<file path="src/rtl/neopixel_stream.sv">
// WS2812 bit serialiser: turns buffer bytes into 8-tick waveforms on neoData and
// raises the pattern/bit/pixel overflow strobes the parent uses to sequence pixels.
module neopixel_stream #(
  parameter int BUFFER_END = 59,
  localparam int BUFFER_BITS = $clog2(BUFFER_END + 1)
) (
  input  logic                   clk7mhz,
  input  logic                   rstn,
  input  logic                   reg_ctrl_init,
  input  logic                   reg_ctrl_run,
  input  logic                   reg_ctrl_limit,
  input  logic                   reg_ctrl_32bit,
  input  logic                   state,
  input  logic [12:0]            reg_max,
  input  logic [BUFFER_BITS-1:0] pixel_index,
  input  logic [7:0]             pixel_data,
  output logic [BUFFER_BITS-1:0] pixel_addr,
  output logic                   neoData,
  output logic [2:0]             bit_pattern_index,
  output logic [4:0]             pixel_bit_index,
  output logic [BUFFER_BITS-1:0] pixel_index_max,
  output logic                   stream_output,
  output logic                   stream_reset,
  output logic                   stream_pattern_of,
  output logic                   stream_bit_of,
  output logic                   stream_pixel_of
);

  // Two spare bits so pixel_index+3 can never wrap, even for tiny buffers.
  localparam int XW = BUFFER_BITS + 2;

  logic [4:0]    last_bit;
  logic [XW-1:0] idx_ext;
  logic [XW-1:0] max_ext;
  logic [XW-1:0] idx_last;
  logic          last_pixel;
  logic          tx_bit;
  logic          tick_high;
  logic          unused_reg_max;

  assign stream_output = !state && reg_ctrl_run;
  assign stream_reset  = state;

  assign pixel_index_max = reg_ctrl_limit ? BUFFER_BITS'(reg_max) : BUFFER_BITS'(BUFFER_END);
  assign unused_reg_max  = ^reg_max;

  assign last_bit = reg_ctrl_32bit ? 5'd23 : 5'd7;

  assign stream_pattern_of = stream_output && (bit_pattern_index == 3'd7);
  assign stream_bit_of     = stream_pattern_of && (pixel_bit_index == last_bit);

  // In 32-bit mode the last pixel is the one whose 3 sent bytes reach the end index.
  assign idx_ext    = XW'(pixel_index);
  assign max_ext    = XW'(pixel_index_max);
  assign idx_last   = reg_ctrl_32bit ? idx_ext + XW'(3) : idx_ext;
  assign last_pixel = idx_last >= max_ext;

  assign stream_pixel_of = stream_bit_of && last_pixel;

  assign pixel_addr = reg_ctrl_32bit ? pixel_index + BUFFER_BITS'(pixel_bit_index[4:3])
                                     : pixel_index;

  // MSB first: bit 7 - n, which is the 3-bit complement of n.
  assign tx_bit    = pixel_data[~pixel_bit_index[2:0]];
  assign tick_high = tx_bit ? (bit_pattern_index < 3'd5) : (bit_pattern_index < 3'd2);

  always_ff @(posedge clk7mhz or negedge rstn) begin
    if (!rstn) begin
      bit_pattern_index <= 3'd0;
      pixel_bit_index   <= 5'd0;
      neoData           <= 1'b0;
    end else if (reg_ctrl_init || !stream_output) begin
      bit_pattern_index <= 3'd0;
      pixel_bit_index   <= 5'd0;
      neoData           <= 1'b0;
    end else begin
      bit_pattern_index <= bit_pattern_index + 3'd1;
      // >= rather than == keeps the index in range if the mode flips mid-pixel.
      if (stream_pattern_of) begin
        if (pixel_bit_index >= last_bit) pixel_bit_index <= 5'd0;
        else                             pixel_bit_index <= pixel_bit_index + 5'd1;
      end
      neoData <= tick_high;
    end
  end

endmodule

</file>
<file path="config.mk">
export PLATFORM = asap7
export DESIGN_NAME = neopixel_stream
export DESIGN_NICKNAME = d
export VERILOG_FILES = /design/src/rtl/neopixel_stream.sv
export SDC_FILE = /design/constraint.sdc
export NUM_CORES = 1
export LEC_CHECK = 0
export ABC_AREA = 1
export BUFFER_PORTS_ARGS = -buffer_cell BUFx2_ASAP7_75t_R
export CAP_MARGIN = 0
export CELL_PAD_IN_SITES_DETAIL_PLACEMENT = 1
export CELL_PAD_IN_SITES_GLOBAL_PLACEMENT = 1
export CORE_ASPECT_RATIO = 0.9
export CORE_UTILIZATION = 38
export CORNER = BC
export CTS_BUF_LIST = BUFx8_ASAP7_75t_R BUFx16f_ASAP7_75t_R
export CTS_CLUSTER_SIZE = 20
export DETAILED_ROUTE_END_ITERATION = 8
export PLACE_DENSITY = 0.91
export SLEW_MARGIN = 25
export SYNTH_ARGS = -nofsm -noshare
export SYNTH_HDL_FRONTEND = slang
export SYNTH_SLANG_ARGS = --single-unit
</file>
<file path="constraint.sdc">
# times in ps, capacitances in fF
create_clock -name clk7mhz -period 420 [get_ports clk7mhz]
set_input_delay 0 -clock clk7mhz [delete_from_list [all_inputs] [get_ports clk7mhz]]
set_output_delay 0 -clock clk7mhz [all_outputs]
set_load 2 [all_outputs]
</file>
==> Yosys cells after proc, flatten, opt, wreduce, memory -nomap -nowiden <==
Cells that the tools add are included.
{ "word_totals": {"n_memories": 0, "out_inout_bits": 26, "regBits": 9, "elab_cells": 35, "latch_bits": 0, "mem_bits_rw": 0, "input_bits": 34, "mem_bits_ro": 0} }
{ "classes": {"multipliers": 0, "magnitude_cmp": 5, "n_div": 0, "mux": 12, "reduce_logical": 8, "n_shift": 0, "bitwise": 1, "eq_ne": 2, "addsub": 4} }
{ "op_table": {"columns": ["op", "n"], "rows": [
  ["$mux W5", 4],
  ["$mux W6", 2],
  ["$add A6 B2 Y7 const B", 1],
  ["$ge A7 B6 Y1", 1],
  ["$mux W7", 1],
  ["$add A6 B2 Y6", 1],
  ["$add A5 B1 Y5 const B", 1],
  ["$eq A5 B5 Y1", 1],
  ["$ge A5 B5 Y1", 1],
  ["$logic_and A1 B1 Y1", 4],
  ["$lt A3 B4 Y1 const B", 1],
  ["$add A3 B1 Y3 const B", 1],
  ["$bmux W1 S3", 1],
  ["$eq A3 B3 Y1 const B", 1],
  ["$lt A3 B2 Y1 const B", 1],
  ["$lt A3 B3 Y1 const B", 1],
  ["$mux W1", 3],
  ["$mux W3", 1],
  ["$not A3 Y3", 1],
  ["$logic_not A1 Y1", 2],
  ["$reduce_bool A2 Y1", 1],
  ["$logic_or A1 B1 Y1", 1]
]} }

==> Logic depth before layout (Yosys ltp) <==
Gate-level depths: netlist of run 1.
{ "depth": {"depth_word": 5, "ltp_mapped": 10, "depth_no_buf": 9} }

==> Least setup slack after synthesis of run 1 <==
OpenSTA, ideal clock, no wires.
{ "synth_path": {"path_type": "register -> register", "from": "register pixel_bit_index[0]", "to": "register pixel_bit_index[3]", "t_arrival_ps": 173.0, "setup_slack_ps": 242.0, "path_stages_with_launch": 9, "period_less_slack_ps": 178.0, "path_buffers": 0, "t_required_ps": 415.0, "setup_ps": 5.0, "cell_sequence": "DFFASRHQNx1 > INVx5 > NAND2x2 > NOR2x2 > INVx2 > OR4x1 > AOI21x1 > NOR2x1 > AND2x2"} }
{ "synth_via": {"elab_chain_cells": 4, "elab_cells_between_ends": 5, "classes_between": "add/sub: 1; order compare: 1; mux: 3"} }
{ "synth_lines": {"columns": ["element", "line_no", "rtl"], "rows": [
  ["from (decl)", "20", "output logic [4:0] pixel_bit_index,"],
  ["from (signal assigned)", "81", "else pixel_bit_index <= pixel_bit_index + 5'd1;"],
  ["$add A5 B1 Y5 / $ge A5 B5 Y1 (equally long branches)", "81, 80", null],
  ["$mux W5 (*)", "80", "if (pixel_bit_index >= last_bit) pixel_bit_index <= 5'd0;"],
  ["$mux W5 (*)", "79", "if (stream_pattern_of) begin"],
  ["$mux W5 (*)", "72", "end else if (reg_ctrl_init || !stream_output) begin"]
]} }
Every way passes the cells marked *; elsewhere a longest branch is shown, timed or not. The select of a mux whose other input is x is not followed.
A chain may end at the register's enable or synchronous reset.

==> Worst setup path after layout of run 1 <==
{ "layout_path": {"from": "register pixel_bit_index[0]", "to": "output stream_pixel_of"} }
{ "layout_via": {"elab_chain_cells": 3} }
{ "layout_lines": {"columns": ["element", "line_no", "rtl"], "rows": [
  ["$eq A5 B5 Y1", "50", "assign stream_bit_of = stream_pattern_of && (pixel_bit_index == last_bit);"],
  ["$logic_and A1 B1 Y1", "50", null],
  ["$logic_and A1 B1 Y1", "58", "assign stream_pixel_of = stream_bit_of && last_pixel;"],
  ["to (decl)", "26", "output logic stream_pixel_of"]
]} }
Every way passes these cells.

==> results of run 1 <==
[final cells by class]
type,count,area (um^2),area share
timing repair buffer,58,4.23,0.190
clock buffer,3,0.525,0.0235
sequential,9,3.41,0.153
tap,44,1.28,0.0575
inverter,33,1.55,0.0693
tie,9,0.394,0.0176
clock inverter,1,0.0437,0.00196
multi-input combinational,99,10.9,0.488
[synthesized netlist by cell type]
master	instances
INVx1	29
NOR2x1	21
NAND2x1	11
AND2x2	10
DFFASRHQNx1	9
OA21x2	8
AOI21x1	7
XOR2x2	7
AO21x1	6
OAI21x1	5
NAND2x2	4
NOR2x2	4
AND3x1	3
BUFx3	3
INVx2	3
AOI211x1	2
BUFx2	2
NOR3x1	2
OR2x2	2
AOI22x1	1
BUFx4f	1
BUFx6f	1
FAx1	1
INVx5	1
MAJx2	1
NAND3x1	1
OAI22x1	1
OR4x1	1
TIEHIx1	1
XOR2x1	1
[tightest hold or removal path: stages]
cell and delay, ps:
BUFx2 10, BUFx2 11, BUFx2 12, BUFx2 21
[layer usage]
| layer | track usage | vias to the layer above | share of wire |
|---|---|---|---|
| M5 | 0.0342 | 0 | 0.092 |
| M3 | 0.119 | 65 | 0.46 |
| M1 | - | 562 | - |
| M7 | 0 | - | 0 |
| M2 | 0.122 | 680 | 0.36 |
| M4 | 0.0222 | 37 | 0.086 |
| M6 | 0 | 0 | 0 |
[cells by family (layout without fill, tap and decap cells)]
group / after synthesis / in the layout / synth area share
DFF: 9 / 9 / 0.206
and+or+nand+nor: 59 / 59 / 0.354
buffers and inverters: 40 / 95 / 0.134
other: 1 / 9 / 0.00264
AOI/OAI and AO/OA: 30 / 30 / 0.204
xor gates and xnor gates: 8 / 8 / 0.0784
adders and majority gates: 2 / 2 / 0.0203
[stage by stage]
stage	cell area, um^2	power, mW	setup WS [ps]
2_1_floorplan	16.9	0.0543	242
3_3_place_gp	21.3	0.0650	235
3_5_place_dp	21.3	0.0654	231
4_1_cts	22.3	0.112	199
5_1_grt	22.3	0.115	192
6_report	22.3	0.111	200
[sequential cells by signal, indices dropped and copies added (netlist names)]
register / flops
bit_pattern_index: 3
neoData: 1
pixel_bit_index: 5
[worst paths after layout]
check                      cells past startpoint                              to                            from
setup / recovery                              10                 stream_pixel_of  pixel_bit_index[0]$_DFFE_PN0P_
hold / removal                                 4               neoData$_DFF_PN0_                            rstn
setup reg to reg                               8  pixel_bit_index[3]$_DFFE_PN0P_  pixel_bit_index[0]$_DFFE_PN0P_
hold reg to reg                                1  pixel_bit_index[1]$_DFFE_PN0P_  pixel_bit_index[1]$_DFFE_PN0P_
max in group asynchronous                      4  pixel_bit_index[4]$_DFFE_PN0P_                            rstn
min in group clk7mhz                           5  bit_pattern_index[0]$_DFF_PN0_                   reg_ctrl_init
[timing repair]
item                                   in CTS  in global routing
hold buffers                                6                  0
resized for setup                           0                  0
endpoints found under the hold margin      11                  0
[power groups by stage]
stage	sequential (mW)	clock [mW]	combinational, mW
detailed placement	0.0212	0	0.0441
CTS	0.0209	0.0457	0.0454
global placement	0.0212	0	0.0438
floorplan	0.0211	0	0.0332
finish	0.0209	0.0455	0.0451
global route	0.0210	0.0469	0.0474
==> reports/qor.txt, run 1 <==
H-tree Lvls: 1
Internal power: 0.0736 mW
Initial Utilization: 0.403
Critical path's slowest cell: DFFASRHQNx1
Grt ovf: 0
Std-Cell Rows: 22
Tcrit/Tclk final: 0.523
Maximum vdd drop: 2.26 mV
Yosys cell types: 30
I/O Pins: 60
Initial DRT Pass Iterations: 3
Max Root-Sink Buffers: 2
Comb power frac: 0.405
DR WL M3: 161 um
Status: finished, final reports clean
Final setup violation count: 0
Final Hold Vio Count: 0
Fillers: 339
Leak pwr: 12.6 nW
Die area: 74.0 um^2
FF+latch count, synth: 9
Worst-path fanout max: 8
Seq/Total Area, Yosys: 0.206
Routed vias/inst: 5.25
Mean Syn Cell Area: 0.111 um^2
Core area: 41.1 um^2
Post-synth top area share: 0.206
Final TNS setup: 0 ps
Routability congestion estimate: 0.491
Crit path kind: flop to primary output
Crit path buf inv count: 5
Max-Slew Margin vs Limit: 0.853
Hold WC Path Type: primary input to asynchronous set/reset pin
Vias in the first global route: 1376
Via count: 1344
Max-slew violation count: 0
Crit-path leading delay family: simple AND/OR/NAND/NOR gates
Die X: 8.96 um
Sw power: 0.0378 mW
Global-route wire length before repair: 566 um
Wire length on M4: 30 um
Antenna fix cells: 0
Pwr Density: 5000 mW/mm^2
Final antenna-violating net count: 0
Reg power frac: 0.188
Synth-to-layout area growth: 34.8%
Root buffer cell: BUFx8
# port buffers: 52
Switch share: 0.339
WL M2: 124 um
Avg WL per Cell: 1.36 um
Worst skew pair latency: 32 ps
Ys Warns: 1
Utilization after layout: 0.543
CP most frequent cell: INVx1
Most frequent cells in the layout: BUFx2, INVx1, NOR2x1
Post-Syn Area: 16.5 um^2
Cells after DPL: 246
Critical path's largest stage delay: 58 ps
Die height: 8.26 um
Setup crit end kind: primary output
Final #Nets: 248
DRT Wirelength: 348 um
Largest net degree at the start of global routing: 10
Post-CTS Setup Inserts: 0
Final Skew: 0.697 ps
GRT Total Usage: 0.0607
RSZ-0062 raised after global routing: false
Worst slew pin tran: 47.0 ps
FMAX: 4550 MHz
DRT iter0 DRCs: 11
Cells after Synth: 149
Most common cell after layout, fill and taps aside: BUFx2
Max Cap Viol: 0
Clock sink total: 9
Number of buffers created by CTS: 3
Detailed Place HPWL: 313 um
DRC: 0
CP cell instances: INVx5, NAND2x2, NOR2x2, INVx2, OR4x1, INVx1, AND2x2, INVx1, AOI21x1, BUFx2
Critical Path RT: 420 ps
Largest cells by area after synthesis: DFFASRHQNx1, NOR2x1, INVx1
Cell taking the most area after synthesis: DFFASRHQNx1
Reg2Reg Setup Slack: 230 ps
Clk pwr share: 0.408
TritonCTS clock tree: done
WP data arrival: 220 ps
Reg clk slew, reported paths: 8 ps
CP Launch Type: flop
Min Tclk post-route: 220 ps
Hold_ws: 2.59 ps
Fin cells: 256
Layout cell share with drive strength beyond 1: 0.476
No activity file was read; power rests on OpenSTA's default activity.
==> inputs of run 2 (changes only) <==
--- a/config.mk
+++ b/config.mk
@@ -11,12 +11,12 @@
 export CELL_PAD_IN_SITES_DETAIL_PLACEMENT = 1
 export CELL_PAD_IN_SITES_GLOBAL_PLACEMENT = 1
 export CORE_ASPECT_RATIO = 0.9
-export CORE_UTILIZATION = 38
+export CORE_UTILIZATION = 35
 export CORNER = BC
 export CTS_BUF_LIST = BUFx8_ASAP7_75t_R BUFx16f_ASAP7_75t_R
 export CTS_CLUSTER_SIZE = 20
 export DETAILED_ROUTE_END_ITERATION = 8
-export PLACE_DENSITY = 0.91
+export PLACE_DENSITY = 0.86
 export SLEW_MARGIN = 25
 export SYNTH_ARGS = -nofsm -noshare
 export SYNTH_HDL_FRONTEND = slang
==> constraint.sdc (replaced) <==
# times in ps, capacitances in fF
create_clock -name clk7mhz -period 220 [get_ports clk7mhz]
set_input_delay 0 -clock clk7mhz [delete_from_list [all_inputs] [get_ports clk7mhz]]
set_output_delay 0 -clock clk7mhz [all_outputs]
set_load 2 [all_outputs]
==> reports/qor.txt, run 2 (synthesis results as in run 1) <==
Via count: 1384
Status: finished, final reports clean
# port buffers: 52
Regs by FF count: pixel_bit_index x5, bit_pattern_index x3, neoData x1
Synth-to-layout area growth: 35.7%
Grt ovf: 0
Std-Cell Rows: 23
DR WL M3: 162 um
DRT iter0 DRCs: 17
Global-route wire length before repair: 612 um
Critical path's largest stage delay: 51 ps
Layout cell share with drive strength beyond 1: 0.479
Max-Slew Margin vs Limit: 0.853
Reg2reg end: pixel_bit_index[4]$_DFFE_PN0P_
Routed vias/inst: 5.34
Avg WL per Cell: 1.42 um
Die height: 8.52 um
CP most frequent cell: NOR2x1
H-tree Lvls: 1
FMAX: 4740 MHz
Detailed Place HPWL: 316 um
Number of buffers created by CTS: 3
Reg2Reg Setup Slack: 37 ps
CP Launch Type: flop
Root buffer cell: BUFx8
Internal power: 0.141 mW
Reg power frac: 0.185
Fillers: 362
Max-slew violation count: 0
Maximum vdd drop: 3.26 mV
Reg clk slew, reported paths: 8 ps
Pre-CTS setup slack: 32.8 ps
Cells after DPL: 248
Hold_ws: 2.78 ps
Switch share: 0.341
Core area: 44.6 um^2
Worst skew pair latency: 32 ps
Vias in the first global route: 1430
Final #Nets: 249
Leak pwr: 12.7 nW
Crit-path leading delay family: simple AND/OR/NAND/NOR gates
RSZ-0062 raised after global routing: false
Post-cts resize count: 0
Final Skew: 0.839 ps
Max Cap Viol: 0
Final Hold Vio Count: 0
Clock sink total: 9
CP cell instances: NOR2x1, FAx1, NOR2x1, NAND2x1, NOR2x1, XOR2x2, BUFx2
Number of flip-flops in the largest register: 5
Tcrit/Tclk final: 0.959
Setup crit end kind: primary output
Antenna fix cells: 0
Max Root-Sink Buffers: 2
Initial Utilization: 0.371
GRT Total Usage: 0.0610
Largest net degree at the start of global routing: 10
Critical path's slowest cell: DFFASRHQNx1
WP data arrival: 211 ps
TritonCTS clock tree: done
Min Tclk post-route: 211 ps
Die X: 9.25 um
Cell Area, Placed: 21.4 um^2
DRC: 0
Routability congestion estimate: 0.480
WL M2: 138 um
Most frequent cells in the layout: BUFx2, INVx1, NOR2x1
Hold WC Path Type: primary input to asynchronous set/reset pin
Crit path buf inv count: 1
I/O Pins: 60
Most common cell after layout, fill and taps aside: BUFx2
Die area: 78.8 um^2
Reg2Reg Depth: 7
Final antenna-violating net count: 0
Comb power frac: 0.409
Setup ws final: 8.92 ps
Clk pwr share: 0.406
Finished Cell Area: 22.5 um^2
Final setup violation count: 0
Final TNS setup: 0 ps
Register name with the most flops: pixel_bit_index
Worst slew pin tran: 47.2 ps
Sw power: 0.0731 mW
Worst R2R Start: bit_pattern_index[1]$_DFF_PN0_
Critical Path RT: 220 ps
Fin cells: 259
Pwr Density: 9540 mW/mm^2
Crit path kind: flop to primary output
Wire length on M4: 35 um
Initial DRT Pass Iterations: 2
DRT Wirelength: 367 um
Worst-path fanout max: 4
[run 2: worst max-delay path by stage]
stage                              startpoint                        endpoint  cells after the start
2_1_floorplan  pixel_bit_index[0]$_DFFE_PN0P_  pixel_bit_index[3]$_DFFE_PN0P_                      8
3_3_place_gp   pixel_bit_index[0]$_DFFE_PN0P_  pixel_bit_index[3]$_DFFE_PN0P_                      8
3_5_place_dp   pixel_bit_index[0]$_DFFE_PN0P_  pixel_bit_index[3]$_DFFE_PN0P_                      8
4_1_cts        pixel_bit_index[0]$_DFFE_PN0P_                 stream_pixel_of                     10
5_1_grt        pixel_bit_index[1]$_DFFE_PN0P_                 stream_pixel_of                     10
6_report       pixel_bit_index[3]$_DFFE_PN0P_                   pixel_addr[5]                      7
[run 2: per-layer routing]
layer  share of wire  GRT usage  vias to the layer above
M7                 0          0                        -
M6                 0          0                        0
M5             0.084     0.0370                        0
M4             0.095     0.0189                       33
M3              0.44      0.116                       82
M2              0.38      0.128                      706
M1                 -          -                      563
[run 2: cell type report]
type | instances | area [um^2] | area share
multi-input combinational | 99 | 10.9 | 0.484
timing repair buffer | 59 | 4.32 | 0.192
sequential | 9 | 3.41 | 0.152
clock inverter | 1 | 0.0437 | 0.00195
clock buffer | 3 | 0.525 | 0.0234
tie | 9 | 0.394 | 0.0175
tap | 46 | 1.34 | 0.0597
inverter | 33 | 1.55 | 0.0688
[run 2: timing repair]
action / CTS / global route
setup buffers: 0 / 1
endpoints found under the setup margin: 0 / 2
endpoints found under the hold margin: 11 / 0
hold buffers: 6 / 0
[run 2: power groups by stage]
stage,combinational [mW],sequential [mW],clock (mW)
after floorplan,0.0633,0.0404,0
after global placement,0.0837,0.0406,0
after detailed placement,0.0846,0.0406,0
after CTS,0.0870,0.0400,0.0884
after global routing,0.0918,0.0396,0.0902
final,0.0877,0.0396,0.0870
[run 2: through the flow]
stage / utilization / power [mW]
6_report: 0.503 / 0.214
5_1_grt: 0.503 / 0.222
4_1_cts: 0.501 / 0.215
3_5_place_dp: 0.479 / 0.125
3_3_place_gp: 0.479 / 0.124
2_1_floorplan: - / 0.104
[run 2: worst reg2reg max path, stage by stage (launching register included)]
cell	delay, ps
DFFASRHQNx1	52
NOR2x1	20
INVx1	12
OA21x2	27
NOR2x2	15
NAND2x1	14
XOR2x2	23
NOR2x1	7
